File: src/rtl/bcd_timer_pkg.sv
// Shared types and constants for the BCD timer controller.
package bcd_timer_pkg;

  // Controller state; the encoding is visible on the state output.
  typedef enum logic [1:0] {
    StIdle  = 2'd0,
    StRun   = 2'd1,
    StPause = 2'd2,
    StDone  = 2'd3
  } state_e;

  localparam logic [3:0] BCD_MAX  = 4'd9;
  localparam logic [3:0] BCD_ZERO = 4'd0;

  // A target digit above 9 can never be shown by the counter.
  function automatic logic is_bcd(input logic [3:0] d);
    return d <= BCD_MAX;
  endfunction

endpackage

File: src/rtl/bcd_tick_gen.sv
// Count-step prescaler. Advances only while run is high, so a pause holds its
// phase. tick is a look-ahead: high when the prescaler will sit on its last
// value in the coming cycle, letting the caller register the step pulse.
module bcd_tick_gen #(
  parameter int unsigned TICK_DIV = 10,
  parameter int unsigned DIV_W    = $clog2(TICK_DIV)
) (
  input  logic clk,
  input  logic rst,
  input  logic clr,
  input  logic run,
  output logic tick
);

  localparam logic [DIV_W-1:0] LastVal = DIV_W'(TICK_DIV - 1);

  logic [DIV_W-1:0] div_q;
  logic [DIV_W-1:0] div_d;

  // Next prescaler value: clear wins, otherwise wrap at TICK_DIV-1 while running.
  always_comb begin
    div_d = div_q;
    if (clr) begin
      div_d = '0;
    end else if (run) begin
      div_d = (div_q == LastVal) ? '0 : div_q + DIV_W'(1);
    end
  end

  // Prescaler register.
  always_ff @(posedge clk) begin
    if (rst) begin
      div_q <= '0;
    end else begin
      div_q <= div_d;
    end
  end

  assign tick = (div_d == LastVal);

endmodule

File: src/rtl/bcd_timer_ctrl.sv
// Start/stop/pause sequencer for the two-digit BCD up/down counter.
// Optional feature: define BCD_TIMER_AUTORELOAD_EN for periodic operation
// (a match pulses done and cnt_rst and keeps running instead of entering DONE).
module bcd_timer_ctrl
  import bcd_timer_pkg::*;
#(
  parameter int unsigned TICK_DIV = 10,
  parameter int unsigned DIV_W    = $clog2(TICK_DIV)
) (
  input  logic       clk,
  input  logic       rst,
  input  logic       start,
  input  logic       stop,
  input  logic       clear,
  input  logic       dir,
  input  logic [3:0] target1,
  input  logic [3:0] target0,
  input  logic [3:0] cnt_digit1,
  input  logic [3:0] cnt_digit0,
  output logic       cnt_rst,
  output logic       cnt_en,
  output logic       cnt_up_down,
  output logic       running,
  output logic       done,
  output logic [1:0] state
);

  state_e state_q;
  logic   step_seen_q;
  logic   hit;
  logic   tick;
  logic   tick_clr;
  logic   tick_run;

  // Terminal compare and prescaler control. The compare is only meaningful in
  // the cycle after a step, once the counter digits have settled.
  always_comb begin
    hit = step_seen_q && is_bcd(target1) && is_bcd(target0) &&
          (cnt_digit1 == target1) && (cnt_digit0 == target0) &&
          ((state_q == StRun) || (state_q == StPause));
    tick_run = (state_q == StRun) && !hit && !clear;
    tick_clr = clear || ((state_q == StIdle) && start);
`ifdef BCD_TIMER_AUTORELOAD_EN
    tick_clr = tick_clr || hit;
`endif
  end

  bcd_tick_gen #(
    .TICK_DIV (TICK_DIV),
    .DIV_W    (DIV_W)
  ) u_tick_gen (
    .clk  (clk),
    .rst  (rst),
    .clr  (tick_clr),
    .run  (tick_run),
    .tick (tick)
  );

  // Controller FSM with registered counter controls and status flags.
  always_ff @(posedge clk) begin
    if (rst) begin
      state_q     <= StIdle;
      cnt_rst     <= 1'b1;
      cnt_en      <= 1'b0;
      cnt_up_down <= 1'b1;
      running     <= 1'b0;
      done        <= 1'b0;
      step_seen_q <= 1'b0;
    end else begin
      cnt_rst     <= 1'b0;
      cnt_en      <= 1'b0;
      step_seen_q <= cnt_en;
`ifdef BCD_TIMER_AUTORELOAD_EN
      done        <= 1'b0;
`endif
      if (clear) begin
        state_q     <= StIdle;
        cnt_rst     <= 1'b1;
        running     <= 1'b0;
        done        <= 1'b0;
        step_seen_q <= 1'b0;
      end else if (hit) begin
`ifdef BCD_TIMER_AUTORELOAD_EN
        cnt_rst <= 1'b1;
        done    <= 1'b1;
`else
        state_q <= StDone;
        running <= 1'b0;
        done    <= 1'b1;
`endif
      end else begin
        unique case (state_q)
          StIdle: begin
            if (start) begin
              state_q     <= StRun;
              running     <= 1'b1;
              cnt_up_down <= dir;
            end
          end
          StRun: begin
            // A stop cancels a step that would have fired next cycle.
            if (stop) begin
              state_q <= StPause;
              running <= 1'b0;
            end else begin
              cnt_en <= tick;
            end
          end
          StPause: begin
            if (start) begin
              state_q <= StRun;
              running <= 1'b1;
              cnt_en  <= tick;
            end
          end
          StDone: begin
          end
        endcase
      end
    end
  end

  assign state = state_q;

endmodule

File: config.mk
export PLATFORM = asap7
export DESIGN_NAME = bcd_timer_ctrl
export DESIGN_NICKNAME = d
export VERILOG_FILES = /design/src/rtl/bcd_timer_pkg.sv /design/src/rtl/bcd_tick_gen.sv /design/src/rtl/bcd_timer_ctrl.sv
export SDC_FILE = /design/constraint.sdc
export NUM_CORES = 1
export LEC_CHECK = 0
export BUFFER_PORTS_ARGS = -buffer_cell BUFx3_ASAP7_75t_R
export CAP_MARGIN = 20
export CORE_UTILIZATION = 45
export CORNER = WC
export CTS_CLUSTER_SIZE = 30
export DETAILED_ROUTE_END_ITERATION = 10
export PLACE_DENSITY = 0.75
export SLEW_MARGIN = 40
export SYNTH_ARGS = -nofsm -noshare
export SYNTH_HDL_FRONTEND = slang
export SYNTH_HIERARCHICAL = 1
export SYNTH_MINIMUM_KEEP_SIZE = 0
export SYNTH_SLANG_ARGS = --single-unit
File: constraint.sdc
# times in ps, capacitances in fF
create_clock -name clk -period 440 [get_ports clk]
set_input_delay 22 -clock clk [delete_from_list [all_inputs] [get_ports clk]]
set_output_delay 22 -clock clk [all_outputs]
set_load 1 [all_outputs]
# After elaboration in Yosys (flattened, before gate mapping)
# Cells that the tools add are included.
# word_totals
regBits	12
elab_cells	58
# op_classes
add_sub_neg	1
n_lt_le_gt_ge	2
n_eq_ne	10
n_mux	14
bitwise	2
n_reduce_logical	21
# ops
op	n
$mux W4	3
$eq A4 B4 Y1	2
$eq A4 B4 Y1 const B	2
$le A4 B4 Y1 const B	2
$logic_and A1 B1 Y1	8
$mux W2	3
$reduce_and A3 Y1	2
$mux W1	5
$add A4 B1 Y4 const B	1
$pmux W1 S2	2
$pmux W2 S2	1
$reduce_and A4 Y1	1
$reduce_or A2 Y1	2
$ne A3 B1 Y1 const B	1
$ne A3 B3 Y1 const B	1
$reduce_bool A3 Y1	1
$reduce_or A3 Y1	1
$eq A2 B1 Y1 const B	1
$eq A2 B2 Y1 const B	1
$logic_not A1 Y1	2
$logic_not A2 Y1	1
$logic_or A1 B1 Y1	2
$ne A2 B1 Y1 const B	1
$ne A2 B2 Y1 const B	1
other kinds (2)	3

# Longest topological paths before layout
# Gate-level depths: netlist (run 1).
# logic_depth
depth_word	14
ltp_mapped	9
depth_no_buf	9

# Modules after synthesis
# The synthesis (run 1) kept the hierarchy.
# by_module_without_submodules
module	n_inst	cells_per_inst	area_each_um2	seq_area_each_um2
bcd_timer_ctrl	1	66	8.063	2.333
bcd_tick_gen	1	26	3.266	1.166

# Worst setup path before layout (run 1)
# No wires, ideal clock.
# synth_timing
path_kind	register to register
from	register step_seen_q
to	register cnt_en
t_arrival_ps	422.7
required_ps	410.5
setup_slack_ps	-12.2
path_stages_with_launch	9
n_path_buf	0
path_cell_list	DFFHQNx1 -> AO21x1 -> OR4x1 -> OR2x2 -> AND4x2 -> XNOR2x2 -> AND5x1 -> OA21x2 -> AND3x1
# synth_via
elab_chain_len	13
elab_cells_between_ends	15
# synth_lines
element	line_no	rtl
start: declaration	bcd_timer_ctrl.sv:29	logic step_seen_q;
start signal: assignment	bcd_timer_ctrl.sv:72	step_seen_q <= cnt_en;
$logic_and A1 B1 Y1 * (3 in series)	bcd_timer_ctrl.sv:38	hit = step_seen_q && is_bcd(target1) && is_bcd(target0) &&
$logic_and A1 B1 Y1 * (2 in series)	bcd_timer_ctrl.sv:39	(cnt_digit1 == target1) && (cnt_digit0 == target0) &&
$logic_not A1 Y1 *	bcd_timer_ctrl.sv:41	tick_run = (state_q == StRun) && !hit && !clear;
$logic_and A1 B1 Y1 * (2 in series)	bcd_timer_ctrl.sv:41	
net tick_run	bcd_timer_ctrl.sv:33	logic tick_run;
$mux W4 *	bcd_tick_gen.sv:25	end else if (run) begin
$mux W4 *	bcd_tick_gen.sv:23	if (clr) begin
$eq A4 B4 Y1 *	bcd_tick_gen.sv:39	assign tick = (div_d == LastVal);
net tick	bcd_timer_ctrl.sv:31	logic tick;
$mux W1 (on tied branches)	bcd_timer_ctrl.sv:110, bcd_timer_ctrl.sv:102	
$pmux W1 S2 *	bcd_timer_ctrl.sv:92	unique case (state_q)
end signal: assignment	bcd_timer_ctrl.sv:106	cnt_en <= tick;
end signal: assignment	bcd_timer_ctrl.sv:113	cnt_en <= tick;
end: declaration	bcd_timer_ctrl.sv:21	output logic cnt_en,
# The timed path passes the listed nets; every way through them passes the cells marked *.
# A chain may end at the register's enable or synchronous reset.

# Worst setup path after layout (run 1)
# Same ends and word-level chain as after synthesis.

==> results_dict.tcl, run 1 <==
set metrics [dict create \
    grt_usage_pct 5.85 \
    maxSlewHeadroom_pct 71.0 \
    final-hold-violation-count 0 \
    min_path_cells 3 \
    clock_path_buffers 2 \
    total_power_w 0.0000532 \
    synthCells 92 \
    hold_class "input pin to register" \
    place_area_sq_um 15.1 \
    violations "setup timing" \
    irDropWorstVdd_v 0.00190 \
    arrival_ps 482 \
    drt.antenna.violating_nets 0 \
    die_h_um 7.02 \
    min_period_ps 442 \
    num_rows 18 \
    p_per_area_nw_per_um2 3410 \
    grt_pass1_wl_um 374 \
    route.detailed.drc 0 \
    path_clk_slew_ps 33 \
    syn_area_sq_um 11.3 \
    crit_type "register to register" \
    overflow 0 \
    leakage_nw 200 \
    drive_above_1_share_pct 54.2 \
    synth_top_cell_area_share_pct 30.9 \
    required_ps 480 \
    utilization_pct 64.6 \
    syn_nets 114 \
    ys_seq_area_share_pct 30.9 \
    initial_core_util_pct 46.9 \
    ys_seq_elements 12 \
    whs_ps 4.46 \
    area_delta_synth_final_pct 37.6 \
    vias 924 \
    setup_violations 1 \
    pin_count 29 \
    cp-end-kind "register" \
    cts_tree "done" \
    max_slew.worst_pin.slew_ps 92.8 \
    path_max_fanout 2 \
    period_share_pct 100 \
    cts-root-buf "BUFx2" \
    antennaDiodeCount 0 \
    reg2regPathDepth 8 \
    routed_via_density 5.53 \
    grt_pass1_vias 946 \
    dp_hpwl_um 184 \
    seqCellArea_sq_um 3.50 \
    yosys_warnings 33 \
    min_from "start" \
    dieArea_sq_um 49.2 \
    wire_per_inst_um 1.35 \
    place_congestion 0.478 \
    worstSetupStartpointType "register" \
    clock_latency_ps 59 \
    final_cell_area_sq_um 15.6 \
    cts.sinks 12 \
    dr_wl_m4_um 11 \
    fin_skew_ps 3.63 \
    grt_max_degree 9 \
    reg2reg_slack_ps -2 \
    yosysUniqueCellTypes 29 \
    synth.avg_cell_area_sq_um 0.123 \
    fmax_mhz 2260 \
    multi_input_area_sq_um 6.81 \
    drt_iter0_drc 19 \
    cts_buffers 3 \
    first_pass_iters 3 \
    synth.area.top_cells "DFFHQNx1 (31%), XNOR2x2 (7.1%), NOR2x1 (5.4%), OA21x2 (5.4%), INVx1 (5.0%)" \
    drv_cap 0 \
    hold_end "state[0]" \
    fin_nets 155 \
    routed_wl_um 226 \
    nFillCells 144 \
    report.final.slew_viol_count 0 \
    status "complete, but fails checks" \
    die_x_um 7.02 \
    core_sq_um 24.1 \
    rr_endpoint "cnt_en" \
    rsz0062_at_grt "true" \
    wl_m2_um 76 \
    m3_length_um 122 \
    synth_area_leader_cell "DFFHQNx1" \
    io_buffers 28 \
    r2r-start "step_seen_q" \
    htreeDepth 1 \
    setup_slack_ps -1.88 \
]
[synthesized netlist by cell type]
cell type,n
NAND2x1,3
BUFx6f,1
AO21x1,4
OA31x2,1
OR3x1,4
AND3x1,6
DFFHQNx1,12
INVx1,13
AND4x2,1
AOI21x1,2
OR2x2,1
OR4x1,2
AOI211x1,1
XNOR2x1,1
AO22x1,1
AND2x2,6
OA222x2,1
XNOR2x2,5
OA21x2,6
INVx3,1
OA211x2,2
OAI21x1,2
AOI221x1,1
NOR2x1,7
INVx2,4
AND2x4,1
XOR2x2,1
AND5x1,1
NAND3x1,1
[sequential cells by signal (all words and copies together), names as in the netlist]
name              count
cnt_en                1
state                 2
u_tick_gen/div_q      4
step_seen_q           1
cnt_rst               1
done                  1
cnt_up_down           1
running               1
[final cells by class]
type                       count  area share [%]
sequential                    12            22.5
timing repair buffer          37            20.0
tap                           36            6.74
clock buffer                   3            1.40
multi-input combinational     61            43.7
inverter                      18            5.71
[cells in the final DEF (no fill, tap or decap), types with 2 or more instances in the layout]
cell type	Yosys	routed
DFFHQNx1	12	12
OA21x2	6	6
OR4x1	2	2
XNOR2x2	5	5
OR3x1	4	4
OAI21x1	2	2
BUFx2	0	11
AND2x2	6	6
OA211x2	2	2
NAND2x1	3	3
INVx1	13	12
INVx2	4	5
NOR2x1	7	7
BUFx3	0	29
AND3x1	6	6
AO21x1	4	4
AOI21x1	2	2
[stage by stage]
stage	instances	setup TNS, ps	setup slack [ps]
after floorplan	92	-8.55	-8.55
after global placement	160	0	4.75
after detailed placement	160	-0.655	-0.655
after CTS	165	-0.964	-0.964
after global routing	167	-11.2	-11.2
final	167	-1.88	-1.88
[worst max-delay path by stage]
stage	to	cells past startpoint	start
2_1_floorplan	cnt_en	8	step_seen_q
3_3_place_gp	cnt_en	8	step_seen_q
3_5_place_dp	cnt_en	8	step_seen_q
4_1_cts	cnt_en	8	step_seen_q
5_1_grt	cnt_en	8	step_seen_q
6_report	cnt_en	8	step_seen_q
[power by group]
| part | switching (W) | internal (W) | leakage, nW |
|---|---|---|---|
| sequential | 0.000000343 | 0.0000259 | 32.2 |
| combinational | 0.00000540 | 0.00000800 | 165 |
| clock | 0.00000784 | 0.00000547 | 2.83 |
| total | 0.0000136 | 0.0000394 | 200 |
[per-layer routing]
metal / global-route usage (%) / vias to the layer above / part of all wire [%]
M7: 0 / - / 0
M6: 0 / 0 / 0
M5: 2.50 / 0 / 6.6
M4: 2.44 / 25 / 4.9
M3: 13.2 / 38 / 54
M2: 10.3 / 477 / 34
M1: - / 384 / -
[repair_timing]
item,4_1_cts,5_1_grt
hold endpoints to repair,1,0
resized for setup,0,1
pin swaps,1,4
hold buffers,1,0
endpoints found under the setup margin,1,1
setup buffers,1,2
[kinds of logic after synthesis]
family	count (synthesis)	share of synthesized area, %
xor+xnor	7	10.0
flops	12	30.9
buf+inv	19	9.01
compound gates	21	22.7
simple gates	33	27.4
[critical path: stages, from the launching register on]
cell,delay (ps)
DFFHQNx1,79
AO21x1,36
OR4x1,61
OR2x2,40
AND4x2,31
XNOR2x2,44
AND5x1,61
OA21x2,34
AND3x1,37
Note: power is estimated with default switching activity, not from simulation.
==> run 2, diff against run 1 <==
Settings changed: SKIP_CTS_REPAIR_TIMING set to 1, SKIP_LAST_GASP set to 1.
==> results_dict.tcl, run 2 (synthesis gave the netlist of run 1 again) <==
set metrics [dict create \
    whs_ps 4.27 \
    htreeDepth 1 \
    pin_count 29 \
    place_area_sq_um 15.1 \
    hold_end "state[0]" \
    final-hold-violation-count 0 \
    fmax_mhz 2260 \
    path_max_fanout 2 \
    reg2regPathDepth 8 \
    min_from "start" \
    arrival_ps 481 \
    period_share_pct 100 \
    min_period_ps 442 \
    vias 912 \
    m3_length_um 118 \
    rr_endpoint "cnt_en" \
    die_x_um 7.02 \
    dieArea_sq_um 49.2 \
    crit_type "register to register" \
    cts_buffers 3 \
    leakage_nw 200 \
    core_sq_um 24.1 \
    cts.sinks 12 \
    dr_wl_m4_um 11 \
    hold_class "input pin to register" \
    routed_via_density 5.46 \
    wl_m2_um 77 \
    status "complete, but fails checks" \
    top_register "u_tick_gen/div_q" \
    grt_pass1_vias 939 \
    p_per_area_nw_per_um2 3400 \
    num_rows 18 \
    fin_skew_ps 3.59 \
    drive_above_1_share_pct 53.4 \
    drv_cap 0 \
    nFillCells 145 \
    path_clk_slew_ps 32 \
    largest_reg_flops 4 \
    crit_chain "AO21x1, OR4x1, OR2x2, AND4x2, XNOR2x2, AND5x1, OA21x2, AND3x1" \
    dr.max_layer_used "M5" \
    route.detailed.drc 0 \
    grt_usage_pct 5.70 \
    wire_per_inst_um 1.32 \
    report.final.slew_viol_count 0 \
    cp_top_family "simple AND/OR/NAND/NOR gates" \
    maxSlewHeadroom_pct 71.3 \
    cts-root-buf "BUFx2" \
    antennaDiodeCount 0 \
    routed_wl_um 221 \
    die_h_um 7.02 \
    io_buffers 28 \
    drt.antenna.violating_nets 0 \
    max_slew.worst_pin.slew_ps 91.8 \
    setup_slack_ps -1.80 \
    initial_core_util_pct 46.9 \
    overflow 0 \
    dp_hpwl_um 184 \
    grt_max_degree 9 \
    crit_buf_inv 0 \
    final_cell_area_sq_um 15.6 \
    reg2reg_slack_ps -2 \
    violations "setup timing" \
    cp-end-kind "register" \
    cts_tree "done" \
    setup_violations 1 \
    layout_common_cells "BUFx3 (29), INVx1 (13), DFFHQNx1 (12)" \
    area_delta_synth_final_pct 37.4 \
    critical_path.slowest_cell "DFFHQNx1" \
    rsz0062_at_grt "true" \
    irDropWorstVdd_v 0.00192 \
    place_congestion 0.478 \
    worst_path_largest_cell_delay_ps 79 \
    worstSetupStartpointType "register" \
    r2r-start "step_seen_q" \
    first_pass_iters 3 \
    clock_latency_ps 59 \
    clock_path_buffers 2 \
    drt_iter0_drc 18 \
    layout_commonest_cell "BUFx3" \
    grt_pass1_wl_um 366 \
    min_path_cells 3 \
    required_ps 480 \
    fin_nets 155 \
]
run 2: through the flow:
step / setup TNS, ps / utilization (%) / power [W] / cells / worst slack (ps)
2_1_floorplan: -8.55 / - / 0.0000348 / 92 / -8.55
3_3_place_gp: 0 / 62.4 / 0.0000404 / 160 / 4.75
3_5_place_dp: -0.655 / 62.4 / 0.0000406 / 160 / -0.655
4_1_cts: -2.76 / 63.3 / 0.0000532 / 163 / -2.76
5_1_grt: -19.6 / 64.5 / 0.0000544 / 167 / -12.6
6_report: -1.80 / 64.5 / 0.0000530 / 167 / -1.80
run 2: metal layers:
layer | track usage (%) | vias to the layer above
M5 | 2.15 | 0
M4 | 2.53 | 25
M2 | 10.3 | 462
M7 | 0 | -
M1 | - | 385
M3 | 12.7 | 40
M6 | 0 | 0
run 2: how the worst max path moves through the flow:
stage                            from      to  slack, ps  cells after the start
final                     step_seen_q  cnt_en         -2                      8
after floorplan           step_seen_q  cnt_en         -9                      8
after CTS                 step_seen_q  cnt_en         -3                      8
after detailed placement  step_seen_q  cnt_en       -0.7                      8
after global routing      step_seen_q  cnt_en        -13                      8
after global placement    step_seen_q  cnt_en          5                      8
run 2: power by group:
group	internal, W	total, W	switching (W)	leakage (nW)
Sequential	0.0000259	0.0000263	0.000000340	32.2
Clock	0.00000547	0.0000132	0.00000772	2.83
Combinational	0.00000800	0.0000135	0.00000531	165
run 2: area by class of cell:
cell class                 count  area [sq um]  area share, %
clock buffer                   3         0.219           1.40
inverter                      18         0.875           5.62
multi-input combinational     61          6.81           43.7
sequential                    12          3.50           22.5
tap                           36          1.05           6.74
timing repair buffer          37          3.12           20.0
run 2: tightest hold or removal path, cell delays in order:
cell,delay (ps)
BUFx3,25
NOR2x1,16
AOI221x1,22
==> run 3, diff against run 2 <==
Settings changed: CORE_UTILIZATION 45 to 50, PLACE_DENSITY 0.75 to 0.79.
Clock period 440 ps to 560 ps, I/O delays scaled along.
==> results_dict.tcl, run 3 (synthesis gave the netlist of run 1 again) <==
set metrics [dict create \
    cp-end-kind "register" \
    cts_buffers 3 \
    crit_type "register to register" \
    grt_usage_pct 6.41 \
    initial_core_util_pct 52.5 \
    setup_violations 0 \
    drt.antenna.violating_nets 0 \
    area_delta_synth_final_pct 32.7 \
    sw_frac_of_total_pct 24.7 \
    switchingPower_w 0.0000109 \
    grt_max_degree 10 \
    hold_class "input pin to register" \
    max_slew.worst_pin.slew_ps 136 \
    dp_hpwl_um 176 \
    routed_via_density 5.62 \
    path_clk_slew_ps 35 \
    rsz0062_at_grt "false" \
    cts_tree "done" \
    io_buffers 28 \
    period_share_pct 83.6 \
    num_rows 17 \
    clock_path_buffers 2 \
    drv_cap 0 \
    overflow 0 \
    status "completed" \
    routed_wl_um 206 \
    power_frac_seq_pct 47.3 \
    maxSlewHeadroom_pct 57.7 \
    place_congestion 0.466 \
    dieArea_sq_um 45.7 \
    worstSetupStartpointType "register" \
    min_from "start" \
    layout_common_cells "BUFx3 (28), INVx1 (13), DFFHQNx1 (12)" \
    htreeDepth 1 \
    fin_skew_ps 5.08 \
    vias 888 \
    grt_pass1_wl_um 355 \
    r2r-start "step_seen_q" \
    leakage_nw 188 \
    report.final.slew_viol_count 0 \
    die_x_um 6.76 \
    route.detailed.drc 0 \
    min_period_ps 468 \
    grt_pass1_vias 942 \
    place_area_sq_um 14.6 \
    crit_path_start "step_seen_q" \
    cts.sinks 12 \
    drive_above_1_share_pct 50.8 \
    p_per_area_nw_per_um2 2950 \
    core_sq_um 21.6 \
    irDropWorstVdd_v 0.00118 \
    layout_commonest_cell "BUFx3" \
    arrival_ps 514 \
    pin_count 29 \
    final-hold-violation-count 0 \
    top_register "u_tick_gen/div_q" \
    cts-root-buf "BUFx2" \
    required_ps 606 \
    path_max_fanout 4 \
    clockPowerShare_pct 30.1 \
    fmax_mhz 2140 \
    p_int_w 0.0000332 \
    first_pass_iters 2 \
    wire_per_inst_um 1.30 \
    share_comb_of_total_power_pct 22.7 \
    largest_reg_flops 4 \
    reg2reg_slack_ps 92 \
    fin_nets 147 \
    final_cell_area_sq_um 15.0 \
    finalSetupTns_ps 0 \
    antennaDiodeCount 0 \
    drt_iter0_drc 24 \
    clock_latency_ps 61 \
    die_h_um 6.76 \
]
-- run 3: cell count changes in the layout (fill, tap and decap cells not counted) --
cell,before,now
BUFx3,29,28
BUFx4f,0,1
BUFx2,11,4
-- run 3: worst max-delay path, cell delays in order (launching register included) --
cell	delay, ps
DFFHQNx1	79
AO21x1	36
OR4x1	75
OR2x2	46
AND4x2	37
XNOR2x2	48
AND5x1	61
OA21x2	33
AND3x1	36
-- run 3: power by group through the flow --
| stage | registers, W | clock network [W] | logic, W |
|---|---|---|---|
| 4_1_cts | 0.0000209 | 0.0000136 | 0.00000996 |
| 3_5_place_dp | 0.0000217 | 0 | 0.00000992 |
| 6_report | 0.0000210 | 0.0000133 | 0.0000101 |
| 3_3_place_gp | 0.0000217 | 0 | 0.00000983 |
| 5_1_grt | 0.0000209 | 0.0000145 | 0.0000105 |
| 2_1_floorplan | 0.0000215 | 0 | 0.00000592 |
-- run 3: through the flow --
step / util, % / hold WS (ps) / setup slack [ps] / cells / total power, W
finish: 69.7 / 5.47 / 92.0 / 158 / 0.0000443
global route: 69.7 / 4.41 / 84.1 / 158 / 0.0000459
CTS: 69.4 / -2.79 / 92.6 / 157 / 0.0000445
detailed placement: 67.8 / 69.4 / 87.4 / 153 / 0.0000316
global placement: 67.8 / 66.5 / 95.8 / 153 / 0.0000315
floorplan: - / 36.8 / 108 / 92 / 0.0000274
-- run 3: routing by layer --
metal  global-route usage [%]  vias to the layer above  wire length (um)
M5                       4.33                        0                24
M7                          0                        -                 0
M4                       3.08                       29                15
M3                       12.9                       57               102
M6                          0                        0                 0
M1                          -                      369                 -
M2                       11.3                      433                64
-- run 3: worst paths after layout --
path,end,cells after the start
worst min-delay path,state[0],3
worst max register to register,cnt_en,8
worst max-delay path,cnt_en,8
worst min register to register,done,1
-- run 3: layout make-up --
class                      count  area, sq um
fill                         132         6.53
multi-input combinational     61         6.81
clock buffer                   4        0.335
tap                           34        0.991
inverter                      18        0.875
sequential                    12         3.50
timing repair buffer          29         2.52
